==> src/rtl/mario_pkg.sv <==
// Shared definitions for the Mario sprite animation path: image codes,
// sequencer states, move_dir encodings and the image-select decode.
package mario_pkg;

  localparam logic [3:0] ANIM_STAND       = 4'b0000;
  localparam logic [3:0] ANIM_WALK_LEFT1  = 4'b0001;
  localparam logic [3:0] ANIM_WALK_LEFT2  = 4'b0010;
  localparam logic [3:0] ANIM_WALK_MID    = 4'b0011;
  localparam logic [3:0] ANIM_WALK_RIGHT1 = 4'b0100;
  localparam logic [3:0] ANIM_WALK_RIGHT2 = 4'b0101;
  localparam logic [3:0] ANIM_FLY_LEFT    = 4'b0110;
  localparam logic [3:0] ANIM_FLY_RIGHT   = 4'b0111;
  localparam logic [3:0] ANIM_CLAMP1      = 4'b1000;
  localparam logic [3:0] ANIM_CLAMP2      = 4'b1001;
  localparam logic [3:0] ANIM_DIE1        = 4'b1010;
  localparam logic [3:0] ANIM_DIE2        = 4'b1011;
  localparam logic [3:0] ANIM_DIE3        = 4'b1100;
  localparam logic [3:0] ANIM_DIE4        = 4'b1101;

  localparam logic [1:0] DIR_NONE  = 2'b00;
  localparam logic [1:0] DIR_LEFT  = 2'b01;
  localparam logic [1:0] DIR_RIGHT = 2'b10;

  localparam logic FACE_LEFT  = 1'b0;
  localparam logic FACE_RIGHT = 1'b1;

  typedef enum logic [2:0] {
    S_IDLE,
    S_WALK,
    S_AIR,
    S_CLIMB,
    S_DYING,
    S_DEAD
  } anim_state_t;

  // Image select for a given state, facing and cycle phase.
  function automatic logic [3:0] anim_image(input anim_state_t st,
                                            input logic facing,
                                            input logic [1:0] phase);
    logic [3:0] img;
    img = ANIM_STAND;
    case (st)
      S_IDLE:  img = ANIM_STAND;
      S_WALK: begin
        case (phase)
          2'd0:    img = (facing == FACE_LEFT) ? ANIM_WALK_LEFT1 : ANIM_WALK_RIGHT1;
          2'd1:    img = (facing == FACE_LEFT) ? ANIM_WALK_LEFT2 : ANIM_WALK_RIGHT2;
          default: img = ANIM_WALK_MID;
        endcase
      end
      S_AIR:   img = (facing == FACE_LEFT) ? ANIM_FLY_LEFT : ANIM_FLY_RIGHT;
      S_CLIMB: img = phase[0] ? ANIM_CLAMP2 : ANIM_CLAMP1;
      S_DYING: img = ANIM_DIE1 + {2'b00, phase};
      S_DEAD:  img = ANIM_DIE4;
      default: img = ANIM_STAND;
    endcase
    return img;
  endfunction

endpackage

==> src/rtl/mario_anim_ctrl_frame_timer.sv <==
// Frame-tick divider: counts ticks up to a per-state limit and steps a
// 2-bit image phase that wraps after i_phase_last.
module anim_frame_timer #(
  parameter int CNT_W = 4
) (
  input  logic             clk,
  input  logic             rst_n,
  input  logic             i_clear,
  input  logic             i_enable,
  input  logic             i_frame_tick,
  input  logic [CNT_W:0]   i_limit,
  input  logic [1:0]       i_phase_last,
  output logic [1:0]       o_phase,
  output logic [1:0]       o_phase_nxt,
  output logic             o_wrap
);

  logic [CNT_W-1:0] r_cnt;
  logic [1:0]       r_phase;
  logic [CNT_W-1:0] w_cnt_nxt;
  logic [1:0]       w_phase_nxt;
  logic [CNT_W:0]   w_cnt_last;
  logic             w_step;
  logic             w_wrap;

  always_comb begin
    w_cnt_last  = i_limit - 1'b1;
    w_step      = i_enable & i_frame_tick;
    w_wrap      = w_step & ({1'b0, r_cnt} == w_cnt_last);
    w_cnt_nxt   = r_cnt;
    w_phase_nxt = r_phase;
    // Clear beats a coincident tick so a new state always starts at count 0.
    if (i_clear) begin
      w_cnt_nxt   = '0;
      w_phase_nxt = 2'd0;
    end else if (w_wrap) begin
      w_cnt_nxt   = '0;
      w_phase_nxt = (r_phase == i_phase_last) ? 2'd0 : r_phase + 2'd1;
    end else if (w_step) begin
      w_cnt_nxt   = r_cnt + 1'b1;
    end
  end

  always_ff @(posedge clk) begin
    if (!rst_n) begin
      r_cnt   <= '0;
      r_phase <= 2'd0;
    end else begin
      r_cnt   <= w_cnt_nxt;
      r_phase <= w_phase_nxt;
    end
  end

  assign o_phase     = r_phase;
  assign o_phase_nxt = w_phase_nxt;
  assign o_wrap      = w_wrap & ~i_clear;

endmodule

==> src/rtl/mario_anim_ctrl.sv <==
// Mario sprite animation sequencer: turns movement/status flags and the
// per-frame tick into the registered animate_state image select.
module mario_anim_ctrl
  import mario_pkg::*;
#(
  parameter int FRAMES_PER_STEP  = 6,
  parameter int FRAMES_PER_CLIMB = 8,
  parameter int FRAMES_PER_DIE   = 8,
  parameter int DIE_LOOPS        = 2,
  parameter int CNT_W            = 4
) (
  input  logic       clk,
  input  logic       rst_n,
  input  logic       frame_tick,
  input  logic       pause,
  input  logic [1:0] move_dir,
  input  logic       airborne,
  input  logic       on_ladder,
  input  logic       climb_move,
  input  logic       dead,
  output logic [3:0] animate_state,
  output logic       die_done
);

  localparam logic [CNT_W:0] LIM_STEP  = (CNT_W+1)'(FRAMES_PER_STEP);
  localparam logic [CNT_W:0] LIM_CLIMB = (CNT_W+1)'(FRAMES_PER_CLIMB);
  localparam logic [CNT_W:0] LIM_DIE   = (CNT_W+1)'(FRAMES_PER_DIE);
  localparam logic [3:0]     LOOPS     = 4'(DIE_LOOPS);

  anim_state_t    r_state;
  logic           r_facing;
  logic [3:0]     r_loop_cnt;

  anim_state_t    w_target;
  anim_state_t    w_state_nxt;
  logic           w_dir_valid;
  logic           w_facing_nxt;
  logic           w_clear;
  logic           w_enable;
  logic [CNT_W:0] w_limit;
  logic [1:0]     w_phase_last;
  logic [1:0]     w_phase;
  logic [1:0]     w_phase_nxt;
  logic           w_wrap;
  logic [3:0]     w_loop_inc;
  logic [3:0]     w_loop_nxt;
  logic           w_die_done_nxt;

  // Timer control depends only on registered state and inputs, never on wrap.
  always_comb begin
    w_dir_valid = (move_dir == DIR_LEFT) || (move_dir == DIR_RIGHT);
    if (dead)             w_target = S_DYING;
    else if (airborne)    w_target = S_AIR;
    else if (on_ladder)   w_target = S_CLIMB;
    else if (w_dir_valid) w_target = S_WALK;
    else                  w_target = S_IDLE;

    w_facing_nxt = r_facing;
    w_clear      = 1'b0;
    w_enable     = 1'b0;
    w_limit      = LIM_STEP;
    w_phase_last = 2'd2;
    case (r_state)
      S_DYING: begin
        w_enable     = 1'b1;
        w_limit      = LIM_DIE;
        w_phase_last = 2'd3;
      end
      S_DEAD: begin
        if (!dead) begin
          w_facing_nxt = FACE_RIGHT;
          w_clear      = 1'b1;
        end
      end
      default: begin
        if (((w_target == S_WALK) || (w_target == S_AIR)) && w_dir_valid)
          w_facing_nxt = (move_dir == DIR_RIGHT) ? FACE_RIGHT : FACE_LEFT;
        w_clear = (w_target != r_state) ||
                  ((w_target == S_WALK) && (w_facing_nxt != r_facing));
        case (w_target)
          S_WALK:  w_enable = 1'b1;
          S_CLIMB: begin
            w_enable     = climb_move;
            w_limit      = LIM_CLIMB;
            w_phase_last = 2'd1;
          end
          S_DYING: begin
            w_limit      = LIM_DIE;
            w_phase_last = 2'd3;
          end
          default: ;
        endcase
      end
    endcase
  end

  anim_frame_timer #(
    .CNT_W(CNT_W)
  ) u_timer (
    .clk          (clk),
    .rst_n        (rst_n),
    .i_clear      (w_clear & ~pause),
    .i_enable     (w_enable & ~pause),
    .i_frame_tick (frame_tick),
    .i_limit      (w_limit),
    .i_phase_last (w_phase_last),
    .o_phase      (w_phase),
    .o_phase_nxt  (w_phase_nxt),
    .o_wrap       (w_wrap)
  );

  always_comb begin
    w_state_nxt    = r_state;
    w_loop_nxt     = r_loop_cnt;
    w_die_done_nxt = 1'b0;
    w_loop_inc     = r_loop_cnt + 4'd1;
    case (r_state)
      S_DYING: begin
        // DIE4 just finished: count the pass, then either replay or stop.
        if (w_wrap && (w_phase == 2'd3)) begin
          w_loop_nxt = w_loop_inc;
          if (w_loop_inc >= LOOPS) begin
            w_state_nxt    = S_DEAD;
            w_die_done_nxt = 1'b1;
          end
        end
      end
      S_DEAD: begin
        if (!dead) begin
          w_state_nxt = S_IDLE;
          w_loop_nxt  = 4'd0;
        end
      end
      default: begin
        w_state_nxt = w_target;
        if (w_target == S_DYING) w_loop_nxt = 4'd0;
      end
    endcase
  end

  always_ff @(posedge clk) begin
    if (!rst_n) begin
      r_state       <= S_IDLE;
      r_facing      <= FACE_RIGHT;
      r_loop_cnt    <= 4'd0;
      animate_state <= ANIM_STAND;
      die_done      <= 1'b0;
    end else if (!pause) begin
      r_state       <= w_state_nxt;
      r_facing      <= w_facing_nxt;
      r_loop_cnt    <= w_loop_nxt;
      animate_state <= anim_image(w_state_nxt, w_facing_nxt, w_phase_nxt);
      die_done      <= w_die_done_nxt;
    end
  end

endmodule

==> config.mk <==
export PLATFORM = ihp-sg13g2
export DESIGN_NAME = mario_anim_ctrl
export DESIGN_NICKNAME = d
export VERILOG_FILES = /design/src/rtl/mario_pkg.sv /design/src/rtl/mario_anim_ctrl_frame_timer.sv /design/src/rtl/mario_anim_ctrl.sv
export SDC_FILE = /design/constraint.sdc
export NUM_CORES = 1
export LEC_CHECK = 0
export ABC_AREA = 1
export ABC_CLOCK_PERIOD_IN_PS = 4070
export BUFFER_PORTS_ARGS = -buffer_cell sg13g2_buf_2
export CAP_MARGIN = 20
export CORE_UTILIZATION = 55
export DETAILED_ROUTE_END_ITERATION = 8
export PLACE_DENSITY = 0.76
export SKIP_CTS_REPAIR_TIMING = 1
export SYNTH_ARGS = -nofsm -noshare
export SYNTH_HDL_FRONTEND = slang
export SYNTH_SLANG_ARGS = --single-unit
==> constraint.sdc <==
create_clock -name clk -period 4.07 [get_ports clk]
set_input_delay 0.407 -clock clk [delete_from_list [all_inputs] [get_ports clk]]
set_output_delay 0.407 -clock clk [all_outputs]
set_load 0.02 [all_outputs]
==> ihp-sg13g2_excerpts/config.mk <==
# Excerpt of ihp-sg13g2/config.mk
# The design's config.mk overrides what is set with ?=.
export DONT_USE_CELLS += \
sg13g2_lgcp_1 \
sg13g2_sighold \
sg13g2_slgcp_1 \
sg13g2_dfrbp_2
export IO_PLACER_V ?= Metal2
export IO_PLACER_H ?= Metal3
export MIN_ROUTING_LAYER    ?= Metal2
export MAX_ROUTING_LAYER    ?= Metal5
==> ihp-sg13g2_excerpts/tech.lef <==
# Excerpt of ihp-sg13g2/lef/sg13g2_tech.lef
LAYER Metal1
  TYPE ROUTING ;
  DIRECTION HORIZONTAL ;
  PITCH 0.42 ;
  WIDTH 0.16 ;
END Metal1
LAYER Metal2
  TYPE ROUTING ;
  DIRECTION VERTICAL ;
  PITCH 0.48 ;
  WIDTH 0.20 ;
END Metal2
LAYER Metal3
  TYPE ROUTING ;
  DIRECTION HORIZONTAL ;
  PITCH 0.42 ;
  WIDTH 0.20 ;
END Metal3
LAYER Metal4
  TYPE ROUTING ;
  DIRECTION VERTICAL ;
  PITCH 0.48 ;
  WIDTH 0.20 ;
END Metal4
LAYER Metal5
  TYPE ROUTING ;
  DIRECTION HORIZONTAL ;
  PITCH 0.42 ;
  WIDTH 0.20 ;
END Metal5
# Excerpt of ihp-sg13g2/lef/sg13g2_stdcell.lef
SITE CoreSite
  CLASS CORE ;
  SIZE 0.48 BY 3.78 ;
END CoreSite
==> ihp-sg13g2_excerpts/setRC.tcl <==
# Excerpt of ihp-sg13g2/setRC.tcl
# Resistance in kohm and capacitance in pF, per um of wire. Final timing uses extracted values instead.
set_layer_rc -layer Metal2 -resistance 2.53519E-03 -capacitance 1.69121E-04
set_layer_rc -layer Metal3 -resistance 1.54329E-03 -capacitance 1.82832E-04
set_layer_rc -layer Metal4 -resistance 6.31424E-04 -capacitance 1.66454E-04
set_layer_rc -layer Metal5 -resistance 6.84051E-04 -capacitance 8.57431E-05
set_wire_rc -signal -resistance 2.07259E-03 -capacitance 1.73072E-04
set_wire_rc -clock -resistance 2.48603E-03 -capacitance 1.44812E-04
==> ihp-sg13g2_excerpts/cells.lib <==
/* An excerpt, not the whole library; the values are those that the flow read. It holds, for a
   selection of cell families, the type with the most instances after synthesis of the first run. It
   also covers part of the worst setup path after synthesis of the first run. Some of that path's
   arcs have their delay table, in full. Other cells, attributes and tables are omitted. */
/* ihp-sg13g2/lib/sg13g2_stdcell_typ_1p20V_25C.lib */
library (sg13g2_stdcell_typ_1p20V_25C) {
  delay_model : table_lookup;
  capacitive_load_unit (1,pf);
  leakage_power_unit : "1pW";
  time_unit : "1ns";
  voltage_unit : "1V";
  nom_temperature : 25;
  nom_voltage : 1.2;
  operating_conditions (sg13g2_stdcell_typ_1p20V_25C) {
    process : 1;
    temperature : 25;
    voltage : 1.2;
  }
  lu_table_template (TIMING_DELAY_7x7ds1) {
    variable_1 : input_net_transition;
    variable_2 : total_output_net_capacitance;
  }
  cell (sg13g2_a21oi_2) {
    area : 14.5152;
    pin (Y) {
      direction : "output";
      function : "!((A1*A2)+B1)";
      timing () {
        related_pin : "A1";
        timing_sense : negative_unate;
        timing_type : combinational;
        cell_fall (TIMING_DELAY_7x7ds1) {
          index_1 ("0.0186, 0.0966, 0.174, 0.3294, 0.6408, 1.263, 2.5074");
          index_2 ("0.001, 0.0468, 0.078, 0.1296, 0.216, 0.36, 0.6");
          values ( \
            "0.0360945, 0.133629, 0.197825, 0.303535, 0.480483, 0.774502, 1.26474", \
            "0.0637239, 0.17566, 0.240317, 0.346135, 0.522742, 0.817585, 1.30751", \
            "0.0806653, 0.212489, 0.280869, 0.38807, 0.564745, 0.85905, 1.34941", \
            "0.103948, 0.270867, 0.350547, 0.467041, 0.647822, 0.942339, 1.43191", \
            "0.136403, 0.357858, 0.45845, 0.598073, 0.801582, 1.10925, 1.60085", \
            "0.179835, 0.48178, 0.614215, 0.795996, 1.04603, 1.40259, 1.93011", \
            "0.237309, 0.647697, 0.831107, 1.07427, 1.40553, 1.85557, 2.48591" \
          );
        }
      }
    }
    pin (A1) {
      direction : "input";
      capacitance : 0.00581304;
    }
    pin (A2) {
      direction : "input";
      capacitance : 0.00608028;
    }
    pin (B1) {
      direction : "input";
      capacitance : 0.00564011;
    }
  }
  cell (sg13g2_inv_1) {
    area : 5.4432;
    cell_leakage_power : 63.0032;
    pin (Y) {
      direction : "output";
      function : "!(A)";
    }
    pin (A) {
      direction : "input";
      capacitance : 0.00286745;
    }
  }
  cell (sg13g2_nand2_1) {
    area : 7.2576;
    cell_leakage_power : 81.2456;
    pin (Y) {
      direction : "output";
      function : "!(A*B)";
    }
    pin (A) {
      direction : "input";
      capacitance : 0.00288593;
    }
    pin (B) {
      direction : "input";
      capacitance : 0.00297812;
    }
  }
  cell (sg13g2_nand3_1) {
    area : 9.072;
    pin (Y) {
      direction : "output";
      function : "!(A*B*C)";
      timing () {
        related_pin : "B";
        timing_sense : negative_unate;
        timing_type : combinational;
        cell_fall (TIMING_DELAY_7x7ds1) {
          index_1 ("0.0186, 0.0966, 0.174, 0.3294, 0.6408, 1.263, 2.5074");
          index_2 ("0.001, 0.0234, 0.039, 0.0648, 0.108, 0.18, 0.3");
          values ( \
            "0.0533148, 0.188643, 0.281644, 0.435409, 0.692412, 1.12095, 1.83511", \
            "0.0793009, 0.223065, 0.316535, 0.470481, 0.727995, 1.15692, 1.87092", \
            "0.0964369, 0.254611, 0.349713, 0.504202, 0.761771, 1.19054, 1.9057", \
            "0.119542, 0.308527, 0.411013, 0.569884, 0.82877, 1.25777, 1.97299", \
            "0.151558, 0.395689, 0.514605, 0.689952, 0.960926, 1.39386, 2.10871", \
            "0.19783, 0.52577, 0.675432, 0.886294, 1.19177, 1.65365, 2.38264", \
            "0.268195, 0.709684, 0.911292, 1.18024, 1.55747, 2.09096, 2.88425" \
          );
        }
      }
    }
    pin (A) {
      direction : "input";
      capacitance : 0.00287977;
    }
    pin (B) {
      direction : "input";
      capacitance : 0.00300949;
    }
    pin (C) {
      direction : "input";
      capacitance : 0.00297917;
    }
  }
  cell (sg13g2_nor2_1) {
    area : 7.2576;
    cell_leakage_power : 82.9235;
    pin (Y) {
      direction : "output";
      function : "!(A+B)";
    }
    pin (A) {
      direction : "input";
      capacitance : 0.00304068;
    }
    pin (B) {
      direction : "input";
      capacitance : 0.00291906;
    }
  }
  cell (sg13g2_nor2b_1) {
    area : 9.072;
    pin (Y) {
      direction : "output";
      function : "!(A+!B_N)";
      timing () {
        related_pin : "A";
        timing_sense : negative_unate;
        timing_type : combinational;
        cell_fall (TIMING_DELAY_7x7ds1) {
          index_1 ("0.0186, 0.0966, 0.174, 0.3294, 0.6408, 1.263, 2.5074");
          index_2 ("0.001, 0.0234, 0.039, 0.0648, 0.108, 0.18, 0.3");
          values ( \
            "0.0218649, 0.0737125, 0.108211, 0.165156, 0.260477, 0.419347, 0.684112", \
            "0.0430792, 0.119788, 0.157283, 0.215415, 0.310776, 0.469645, 0.734273", \
            "0.0544813, 0.15415, 0.198173, 0.261727, 0.359744, 0.518857, 0.783385", \
            "0.0687593, 0.205549, 0.262289, 0.339516, 0.449647, 0.615229, 0.880707", \
            "0.0872191, 0.280762, 0.358065, 0.460062, 0.597672, 0.79008, 1.07372", \
            "0.108967, 0.384378, 0.495463, 0.635317, 0.822715, 1.06855, 1.40809", \
            "0.130693, 0.515384, 0.677396, 0.882971, 1.1426, 1.48354, 1.92662" \
          );
        }
      }
    }
    pin (A) {
      direction : "input";
      capacitance : 0.00292348;
    }
    pin (B_N) {
      direction : "input";
      capacitance : 0.00226593;
    }
  }
}
; Use of the excerpt's cells after synthesis of the first run
[synth_cells_by_type]
columns = lib_cell, count, area_um2
row1 = nand2_1, 35, 254.0
row2 = nor2_1, 28, 203.2
row3 = inv_1, 24, 130.6
row4 = nand3_1, 11, 99.8
row5 = nor2b_1, 6, 54.4
row6 = a21oi_2, 2, 29.0
row7 = other types (17), 90, 1654.7
row8 = total, 196, 2425.9

; Worst setup path after synthesis of the first run, arc by arc
; Ideal clock, no wire load.
[synth_launch]
path_type = input port to flip-flop
input_arrival_ns = 0.4070
[synth_path_arcs]
columns = lib_cell, arc, edge_in_out, input_transition_ns, fanout, load_pF, cell_delay_ns
row1 = inv_1, A to Y, rise to fall, 0.0000, 5, 0.0171, 0.0483
row2 = a21oi_1, A1 to Y, fall to rise, 0.0535, 2, 0.0087, 0.1047
row3 = a21oi_2, A1 to Y, rise to fall, 0.0969, 2, 0.0101, 0.0861
row4 = xor2_1, B to X, fall to fall, 0.0611, 1, 0.0055, 0.1104
row5 = nor2b_2, A to Y, fall to rise, 0.0614, 2, 0.0062, 0.0584
row6 = nand3_1, C to Y, rise to fall, 0.0513, 4, 0.0134, 0.1440
row7 = nor2_2, B to Y, fall to rise, 0.1400, 2, 0.0060, 0.0778
row8 = nand3_1, B to Y, rise to fall, 0.0635, 4, 0.0116, 0.1344
row9 = nand3_1, A to Y, fall to rise, 0.1230, 3, 0.0117, 0.0965
row10 = nand2_2, A to Y, rise to fall, 0.0786, 1, 0.0055, 0.0553
row11 = nand2_2, A to Y, fall to rise, 0.0399, 1, 0.0057, 0.0330
row12 = nand2_2, A to Y, rise to fall, 0.0290, 1, 0.0058, 0.0415
row13 = nor2_2, A to Y, fall to rise, 0.0380, 1, 0.0030, 0.0513
row14 = nor2b_1, A to Y, rise to fall, 0.0335, 1, 0.0014, 0.0270
[synth_capture]
arrival_ns = 1.4757
required_ns = 3.9523
setup_slack_ns = 2.4766

==> flow_metrics.env, run 1 <==
export IMPL_tap_cells=0
export IMPL_yosys_top_cells_area="dfrbpq_1 (38%), nand2_1 (10%), nor2_1 (8.4%), inv_1 (5.4%), a21oi_1 (5.2%)"
export IMPL_register_area_sq_um=931
export IMPL_fin_cells=235
export IMPL_p_sw_share_pct=21.3
export IMPL_grt_use_metal4_pct=0.188
export IMPL_ys_warn_count=1
export IMPL_max_freq_mhz=553
export IMPL_htreeDepth=2
export IMPL_dp_hpwl_um=3470
export IMPL_ios=15
export IMPL_wl_per_cell_um=18.1
export IMPL_clock_skew_ns=0.0105
export IMPL_hp_class="reg2reg"
export IMPL_status="complete, no violations"
export IMPL_layout_setup_ws_ns=2.26
export IMPL_port_buffers=14
export IMPL_first_global_vias=1272
export IMPL_grt_max_degree=9
export IMPL_leakage_nw=98.0
export IMPL_gr_total_overflow=0
export IMPL_synth_top_area_share_pct=38.4
export IMPL_power_frac_comb_pct=14.4
export IMPL_cts_tree="built"
export IMPL_final_util_pct=64.9
export IMPL_rr_worst_depth=13
export IMPL_multi_input_comb_area_sq_um=1330
export IMPL_yosysUniqueCellTypes=23
export IMPL_startpoint_type="input pin"
export IMPL_synth_avg_cell_area_sq_um=12.4
export IMPL_grt_setup_unrepaired="no"
export IMPL_clk_path_buf_depth=2
export IMPL_cts_root_buf="buf_2"
export IMPL_fin_crit_sh_pct=44.4
export IMPL_synth_seq_cells=19
export IMPL_vias=1266
export IMPL_die_area_sq_um=10300
export IMPL_gp_congestion=0.463
export IMPL_power_density_nw_per_um2=141
export IMPL_hold_viol=0
export IMPL_cp_end_kind="flop"
export IMPL_p_int_mw=0.305
export IMPL_fp_row_count=17
export IMPL_synthTopCellsByCount="nand2_1 (35), nor2_1 (28), inv_1 (24)"
export IMPL_use_metal2_pct=16.6
export IMPL_critPathMaxStageDelay_ns=0.33
export IMPL_maxCapViolCount=0
export IMPL_track_usage_pct=6.27
export IMPL_yosysMostFrequentCell="nand2_1"
export IMPL_place_area_sq_um=2690
export IMPL_metal3_usage_pct=9.33
export IMPL_final_max_slew_viol_count=0
export IMPL_drive_gt1_share_pct=15.7
export IMPL_ant_nets=0
export IMPL_crit_type="in2reg"
export IMPL_drv_fanout=0
export IMPL_clkTransAtPathRegs_ns=0.06
export IMPL_drtPass1Iterations=5
export IMPL_vdd_drop_max_uv=1300
export IMPL_setup_violations=0
export IMPL_grt_first_pass_wirelength_um=7290
export IMPL_synth_top_area_cell="dfrbpq_1"
export IMPL_drt_iter0_drc=95
export IMPL_cts_buffers=5
export IMPL_synthCells=196
export IMPL_tightest_slew_ns=0.334
export IMPL_post_route_cell_area_sq_um=2740
export IMPL_cp_required_ns=4.14
export IMPL_clk_latency_ns=0.20
export IMPL_fillCellCount=251
export IMPL_syn2layout_area_growth_pct=13.0
export IMPL_critPathArrivalTime_ns=1.88
export IMPL_syn_area_sq_um=2430
export IMPL_dp_cells=229
export IMPL_fp_dieW_um=101
export IMPL_antenna_found_initial=0
export IMPL_power_switching_mw=0.0827
export IMPL_slowest_stage="nand4_1"
export IMPL_pre_cts_slack_ns=2.09
export IMPL_drt_wl_total_um=4260
export IMPL_hold_depth=2
export IMPL_cp_cell_sequence="buf_2 > inv_1 > nand4_1 > xnor2_1 > nand2_1 > nand4_1 > o21ai_1 > nand2_1 > nand2_1 > nand2_1 > nand2_2 > nor2_2 > nor2b_1"
export IMPL_routed_via_density=5.39
export IMPL_start_util_pct=57.4
export IMPL_worst_path_max_fanout=7
export IMPL_fin_tns_setup_ns=0
export IMPL_grt_busiest_layer="Metal2"
export IMPL_n_antenna_cell=0
export IMPL_synth_ff_type="dfrbpq_1"
export IMPL_die_h_um=101
export IMPL_core_area_sq_um=4230
export IMPL_cts_sinks=19
export IMPL_yosysSeqAreaShare_pct=38.4
export IMPL_clock_power_share_pct=17.4
export IMPL_seq_power_share_pct=68.2
export IMPL_max_slew_margin_pct=86.7
export IMPL_cpMostUsedCell="nand2_1"
export IMPL_min_period_ns=1.81
export IMPL_finalNetCount=246
export IMPL_drc=0
## logic make-up after synthesis
kind of cell	synth area share, %
buffers and inverters	6.43
AOI/OAI and AO/OA	12.8
other	0.299
DFF	38.4
and+or+nand+nor	37.9
xor gates and xnor gates	4.19
## worst paths after layout
check / start / end / slack, ns
worst min register to register: r_loop_cnt[1] / r_loop_cnt[1] / 0.31
worst min-delay path: r_loop_cnt[1] / r_loop_cnt[1] / 0.31
worst max-delay path: dead / animate_state[0] / 2.26
worst max register to register: r_state[1] / animate_state[0] / 2.38
## power groups by stage
stage          logic [mW]  registers [mW]  clock network (mW)
3_5_place_dp       0.0550           0.269                   0
6_report           0.0560           0.264              0.0673
5_1_grt            0.0639           0.264              0.0778
3_3_place_gp       0.0536           0.268                   0
4_1_cts            0.0553           0.264              0.0707
2_1_floorplan      0.0382           0.269                   0
## worst max-delay path, delay by kind of cell
kind | cells | cell delay, ns
AND/OR/NAND/NOR | 9 | 0.97
buffers and inverters | 2 | 0.22
XOR/XNOR | 1 | 0.17
AO/OA/AOI/OAI | 1 | 0.13
## metal layers
layer | up-vias | wire (um)
Metal5 | - | 10
Metal4 | 2 | 185
Metal3 | 31 | 1710
Metal2 | 537 | 2350
Metal1 | 696 | -
## through the flow
stage          total power, mW  hold WS, ns
4_1_cts                  0.390        0.309
3_3_place_gp             0.322        0.292
2_1_floorplan            0.308        0.277
3_5_place_dp             0.324        0.292
5_1_grt                  0.406        0.333
6_report                 0.388        0.306
## layout by cell type, fill, tap and decap left out, drive strengths merged
cell / instances
nor2: 32
nand4: 2
o21ai: 14
nor3: 9
buf: 22
dfrbpq: 19
xnor2: 5
inv: 26
a21o: 1
nand3: 11
nand2: 45
xor2: 2
a221oi: 1
and3: 1
nor2b: 7
nand2b: 3
a21oi: 16
tiehi: 19
## final cells by class
class | instances | share of cell area [%]
clock buffers | 5 | 1.65
clock inverters | 1 | 0.199
inverters | 25 | 5.16
multi-input cells | 149 | 48.6
flip-flops and latches | 19 | 34.0
tie cells | 19 | 5.03
repair buffers | 17 | 5.43
## state kept, by name, summed over array words and instances, names as in the netlist
signal and flops:
animate_state 4, r_facing 1, u_timer.r_cnt 4, die_done 1, u_timer.o_phase 2, r_loop_cnt 4
r_state 3
Power figures use the tool's default switching activity.
==> run 2, diff against run 1 <==
ABC_CLOCK_PERIOD_IN_PS = 1550   (was 4070)
CORE_UTILIZATION = 53   (was 55)
PLACE_DENSITY = 0.77   (was 0.76)
clock period = 1.55 ns   (was 4.07 ns; I/O delays follow)
==> run 2 against run 1 <==
Net effect: the flow now finishes with violations (setup timing); sequential share of layout area is 2.2 points lower; core utilization is 3.2 points higher; cell count is 9.4% higher; highest routed layer is now Metal4.
==> flow_metrics.env, run 2 (same netlist as run 1, synthesis figures left out) <==
export IMPL_status="finished with violations"
export IMPL_violations="setup timing"
export IMPL_final_util_pct=68.1
export IMPL_drt_wl_total_um=4640
export IMPL_mostFrequentLayoutCells="nand2_1 (34), nor2_1 (27), buf_1 (24), inv_1 (23), buf_2 (20)"
export IMPL_cts_root_buf="buf_2"
export IMPL_leakage_nw=96.4
export IMPL_ios=15
export IMPL_antenna_found_initial=0
export IMPL_dp_hpwl_um=3480
export IMPL_fp_dieW_um=103
export IMPL_min_period_ns=1.61
export IMPL_metal3_wirelength_um=2050
export IMPL_drv_fanout=0
export IMPL_core_area_sq_um=4320
export IMPL_drt_iter0_drc=197
export IMPL_cts_tree="built"
export IMPL_finalNetCount=268
export IMPL_gp_congestion=0.471
export IMPL_grt_first_pass_wirelength_um=7320
export IMPL_dp_cells=237
export IMPL_fin_cells=257
export IMPL_final_common_cell="nand2_1"
export IMPL_grt_max_degree=9
export IMPL_clkTransAtPathRegs_ns=0.07
export IMPL_clock_skew_ns=0.0195
export IMPL_final_max_slew_viol_count=0
export IMPL_gr_total_overflow=0
export IMPL_hold_viol=0
export IMPL_wl_metal2_um=2260
export IMPL_drc=0
export IMPL_register_area_sq_um=933
export IMPL_vias=1407
export IMPL_fp_row_count=17
export IMPL_clk_path_buf_depth=2
export IMPL_critPathArrivalTime_ns=1.69
export IMPL_critPathBufInv=2
export IMPL_n_antenna_cell=0
export IMPL_tightest_slew_ns=0.266
export IMPL_hold_start="pause"
export IMPL_fin_crit_sh_pct=104
export IMPL_vdd_drop_max_uv=2550
export IMPL_die_h_um=103
export IMPL_cts_buffers=5
export IMPL_hold_depth=2
export IMPL_rr_startpoint="r_state[1]"
export IMPL_crit_family="simple AND/OR/NAND/NOR gates"
export IMPL_max_slew_margin_pct=89.4
export IMPL_first_global_vias=1354
export IMPL_cp_required_ns=1.63
export IMPL_cp_cell_sequence="inv_4 > nand2_2 > nor2_2 > a21oi_2 > xor2_1 > nor2b_2 > nand3_1 > nor2_2 > buf_1 > a21o_1 > nand2_2 > nor3_2 > a21oi_2 > nor2_2"
export IMPL_syn2layout_area_growth_pct=21.2
export IMPL_die_area_sq_um=10500
export IMPL_hp_class="in2reg"
export IMPL_grt_setup_unrepaired="yes"
export IMPL_slowest_stage="dfrbpq_2"
export IMPL_layout_setup_ws_ns=-0.0636
export IMPL_holdPathEnd="r_facing"
export IMPL_ant_nets=0
export IMPL_cts_sinks=19
export IMPL_tap_cells=0
export IMPL_drive_gt1_share_pct=18.3
export IMPL_multi_input_comb_area_sq_um=1360
export IMPL_crit_type="reg2reg"
export IMPL_rrSetupSlack_ns=-0.06
export IMPL_track_usage_pct=6.24
export IMPL_cpMostUsedCell="nor2_2"
export IMPL_start_util_pct=56.2
export IMPL_r2r_end="r_loop_cnt[0]"
export IMPL_critPathMaxStageDelay_ns=0.21
export IMPL_wl_per_cell_um=18.0
export IMPL_maxCapViolCount=0
export IMPL_rr_worst_depth=14
export IMPL_setup_violations=5
export IMPL_htreeDepth=2
export IMPL_largestRegisters="animate_state: 4 flops, r_loop_cnt: 4 flops, u_timer.r_cnt: 4 flops"
export IMPL_max_freq_mhz=620
export IMPL_port_buffers=14
export IMPL_cp_end_kind="flop"
export IMPL_drtPass1Iterations=4
export IMPL_routed_via_density=5.47
export IMPL_startpoint_type="flop"
export IMPL_power_density_nw_per_um2=351
export IMPL_clk_latency_ns=0.20
export IMPL_worst_path_max_fanout=6
export IMPL_fillCellCount=242
export IMPL_metal4WireLength_um=326
-- run 2: final cells by class --
class	count	share of cell area, %
clock buffers	5	1.54
clock inverters	1	0.185
inverters	25	4.94
multi-input cells	149	46.4
flip-flops and latches	19	31.7
tie cells	19	4.69
repair buffers	39	10.6
-- run 2: how the worst max path moves through the flow --
stage                     start          endpoint  slack (ns)  cells past startpoint
finish               r_state[1]     r_loop_cnt[0]       -0.06                     14
global route         r_state[1]     r_loop_cnt[0]       -0.18                     14
CTS                  r_state[1]  animate_state[0]        -0.1                     15
detailed placement     airborne  animate_state[0]       -0.09                     15
global placement    move_dir[1]  animate_state[0]      -0.002                     16
floorplan            r_state[1]  animate_state[0]        0.16                     15
-- run 2: per-stage QoR --
step / worst slack [ns] / cell area, sq um / TNS, ns / total power [mW] / hold WS (ns)
after floorplan: 0.159 / 2560 / 0 / 0.807 / 0.277
after global placement: -0.00172 / 2750 / -0.00172 / 0.849 / 0.289
after detailed placement: -0.0903 / 2750 / -0.215 / 0.854 / 0.291
after CTS: -0.0992 / 2800 / -0.277 / 1.03 / 0.122
after global routing: -0.180 / 2940 / -1.05 / 1.08 / 0.115
final: -0.0636 / 2940 / -0.190 / 1.03 / 0.125
-- run 2: per-layer routing --
metal	vias to the layer above	track usage [%]	part of all wire, %
Metal4	0	0.418	7.0
Metal2	607	15.0	49
Metal3	57	10.2	44
Metal5	-	0	0
Metal1	743	-	-
-- run 2: power breakdown --
| part | switching [mW] | internal, mW | total [mW] |
|---|---|---|---|
| registers | 0.00970 | 0.684 | 0.694 |
| logic | 0.105 | 0.0588 | 0.164 |
| clock network | 0.108 | 0.0661 | 0.175 |
| total | 0.223 | 0.809 | 1.03 |
==> run 3, diff against run 2 <==
ABC_CLOCK_PERIOD_IN_PS = 1650   (was 1550)
CORE_UTILIZATION = 55   (was 53)
PLACE_DENSITY = 0.76   (was 0.77)
clock period = 1.65 ns   (was 1.55 ns; I/O delays follow)
==> run 3 against run 2 <==
Net effect: the run now ends clean; setup slack improved by 0.091 ns; first-iteration DRC count shrank 42%; global-route usage decreased by 0.14 points; core utilization is 0.70 points lower; critical path depth grew 1; worst hold slack improved by 0.0057 ns; critical path type unchanged.
==> flow_metrics.env, run 3 (same netlist as run 1, synthesis figures left out) <==
export IMPL_fillCellCount=214
export IMPL_drv_fanout=0
export IMPL_hold_start="rst_n"
export IMPL_die_h_um=101
export IMPL_status="complete, no violations"
export IMPL_wl_per_cell_um=17.6
export IMPL_cts_buffers=5
export IMPL_tap_cells=0
export IMPL_dp_hpwl_um=3300
export IMPL_n_antenna_cell=0
export IMPL_ant_nets=0
export IMPL_drc=0
export IMPL_cts_tree="built"
export IMPL_first_global_vias=1300
export IMPL_grt_max_degree=9
export IMPL_vdd_drop_max_uv=6130
export IMPL_drt_wl_total_um=4310
export IMPL_r2r_end="animate_state[0]"
export IMPL_leakage_nw=99.9
export IMPL_hold_depth=3
export IMPL_hold_viol=0
export IMPL_cp_cell_sequence="inv_4 > nand2_2 > nor2_2 > a21oi_2 > xor2_1 > nor2b_2 > nand3_1 > nor2_2 > nand3_1 > nand3_1 > nand2_1 > nand2_1 > nand2_2 > nor2_2 > nor2b_1"
export IMPL_crit_family="simple AND/OR/NAND/NOR gates"
export IMPL_cp_required_ns=1.73
export IMPL_holdPathEnd="animate_state[2]"
export IMPL_rr_worst_depth=15
export IMPL_vias=1321
export IMPL_rr_startpoint="r_state[1]"
export IMPL_drtPass1Iterations=4
export IMPL_maxCapViolCount=0
export IMPL_cp_end_kind="flop"
export IMPL_multi_input_comb_area_sq_um=1360
export IMPL_clk_latency_ns=0.20
export IMPL_largestRegisters="animate_state: 4 flops, r_loop_cnt: 4 flops, u_timer.r_cnt: 4 flops"
export IMPL_routed_via_density=5.39
export IMPL_fp_row_count=17
export IMPL_syn2layout_area_growth_pct=17.4
export IMPL_cts_sinks=19
export IMPL_critPathMaxStageDelay_ns=0.22
export IMPL_drt_iter0_drc=114
export IMPL_grt_setup_unrepaired="yes"
export IMPL_clkTransAtPathRegs_ns=0.07
export IMPL_ios=15
export IMPL_tightest_slew_ns=0.265
export IMPL_hp_class="in2reg"
export IMPL_final_common_cell="nand2_1"
export IMPL_track_usage_pct=6.10
export IMPL_worst_path_max_fanout=6
export IMPL_critPathBufInv=1
export IMPL_mostFrequentLayoutCells="nand2_1 (35), nor2_1 (26), inv_1 (24), buf_2 (20), tiehi (19)"
export IMPL_post_route_cell_area_sq_um=2850
export IMPL_cts_root_buf="buf_2"
export IMPL_start_util_pct=57.4
export IMPL_power_density_nw_per_um2=339
export IMPL_grt_first_pass_wirelength_um=7130
export IMPL_setup_violations=0
export IMPL_drive_gt1_share_pct=18.8
export IMPL_max_freq_mhz=616
export IMPL_gp_congestion=0.481
export IMPL_die_area_sq_um=10300
export IMPL_power_mw=0.964
export IMPL_max_slew_margin_pct=89.5
export IMPL_antenna_found_initial=0
export IMPL_clk_path_buf_depth=2
export IMPL_startpoint_type="flop"
export IMPL_htreeDepth=2
export IMPL_slowest_stage="dfrbpq_2"
export IMPL_clock_skew_ns=0.0147
export IMPL_register_area_sq_um=934
export IMPL_whs_ns=0.130
export IMPL_fp_dieW_um=101
export IMPL_finalNetCount=256
export IMPL_rrSetupSlack_ns=0.03
export IMPL_final_max_slew_viol_count=0
export IMPL_port_buffers=14
export IMPL_fin_crit_sh_pct=98.3
export IMPL_crit_type="reg2reg"
export IMPL_gr_total_overflow=0
export IMPL_core_area_sq_um=4230
export IMPL_min_period_ns=1.62
export IMPL_place_area_sq_um=2710
export IMPL_critPathArrivalTime_ns=1.71
run 3: how the worst max path moves through the flow:
stage / from / to / slack [ns] / cells after the start
CTS: r_state[1] / animate_state[0] / -0.01 / 15
detailed placement: move_dir[1] / animate_state[0] / 0.005 / 16
floorplan: r_state[1] / animate_state[0] / 0.26 / 15
finish: r_state[1] / animate_state[0] / 0.03 / 15
global placement: move_dir[1] / animate_state[0] / 0.07 / 16
global route: r_state[1] / animate_state[0] / -0.10 / 14
run 3: final cells by class:
type / count / share of cell area, %
clock buffer: 5 / 1.59
clock inverter: 1 / 0.191
inverter: 25 / 5.04
multi-input combinational: 149 / 47.7
sequential: 19 / 32.8
tie: 19 / 4.84
timing repair buffer: 27 / 7.84
run 3: power by group:
part           switching, mW  internal (mW)  total [mW]
clock                  0.102         0.0622       0.165
sequential            0.0103          0.643       0.653
combinational         0.0938         0.0521       0.146
run 3: per-layer routing:
| metal | GRT usage, % | routed length, um | vias up |
|---|---|---|---|
| Metal5 | 0 | 0 | - |
| Metal4 | 0.376 | 216 | 0 |
| Metal3 | 8.74 | 1810 | 40 |
| Metal2 | 16.4 | 2290 | 561 |
| Metal1 | - | - | 720 |
run 3: worst register-to-register path: stages, from the launching register on:
cell and delay, ns:
dfrbpq_2 0.22, inv_4 0.03, nand2_2 0.10, nor2_2 0.12
a21oi_2 0.06, xor2_1 0.12, nor2b_2 0.07, nand3_1 0.17
nor2_2 0.10, nand3_1 0.16, nand3_1 0.11, nand2_1 0.07
nand2_1 0.05, nand2_2 0.05, nor2_2 0.05, nor2b_1 0.03
run 3: through the flow:
step	TNS, ns	util [%]	std cells	setup slack [ns]
after floorplan	0	-	214	0.259
after CTS	-0.0109	65.2	237	-0.0109
after detailed placement	0	64.0	231	0.00533
after global routing	-0.344	67.4	245	-0.100
final	0	67.4	245	0.0273
after global placement	0	64.0	231	0.0694
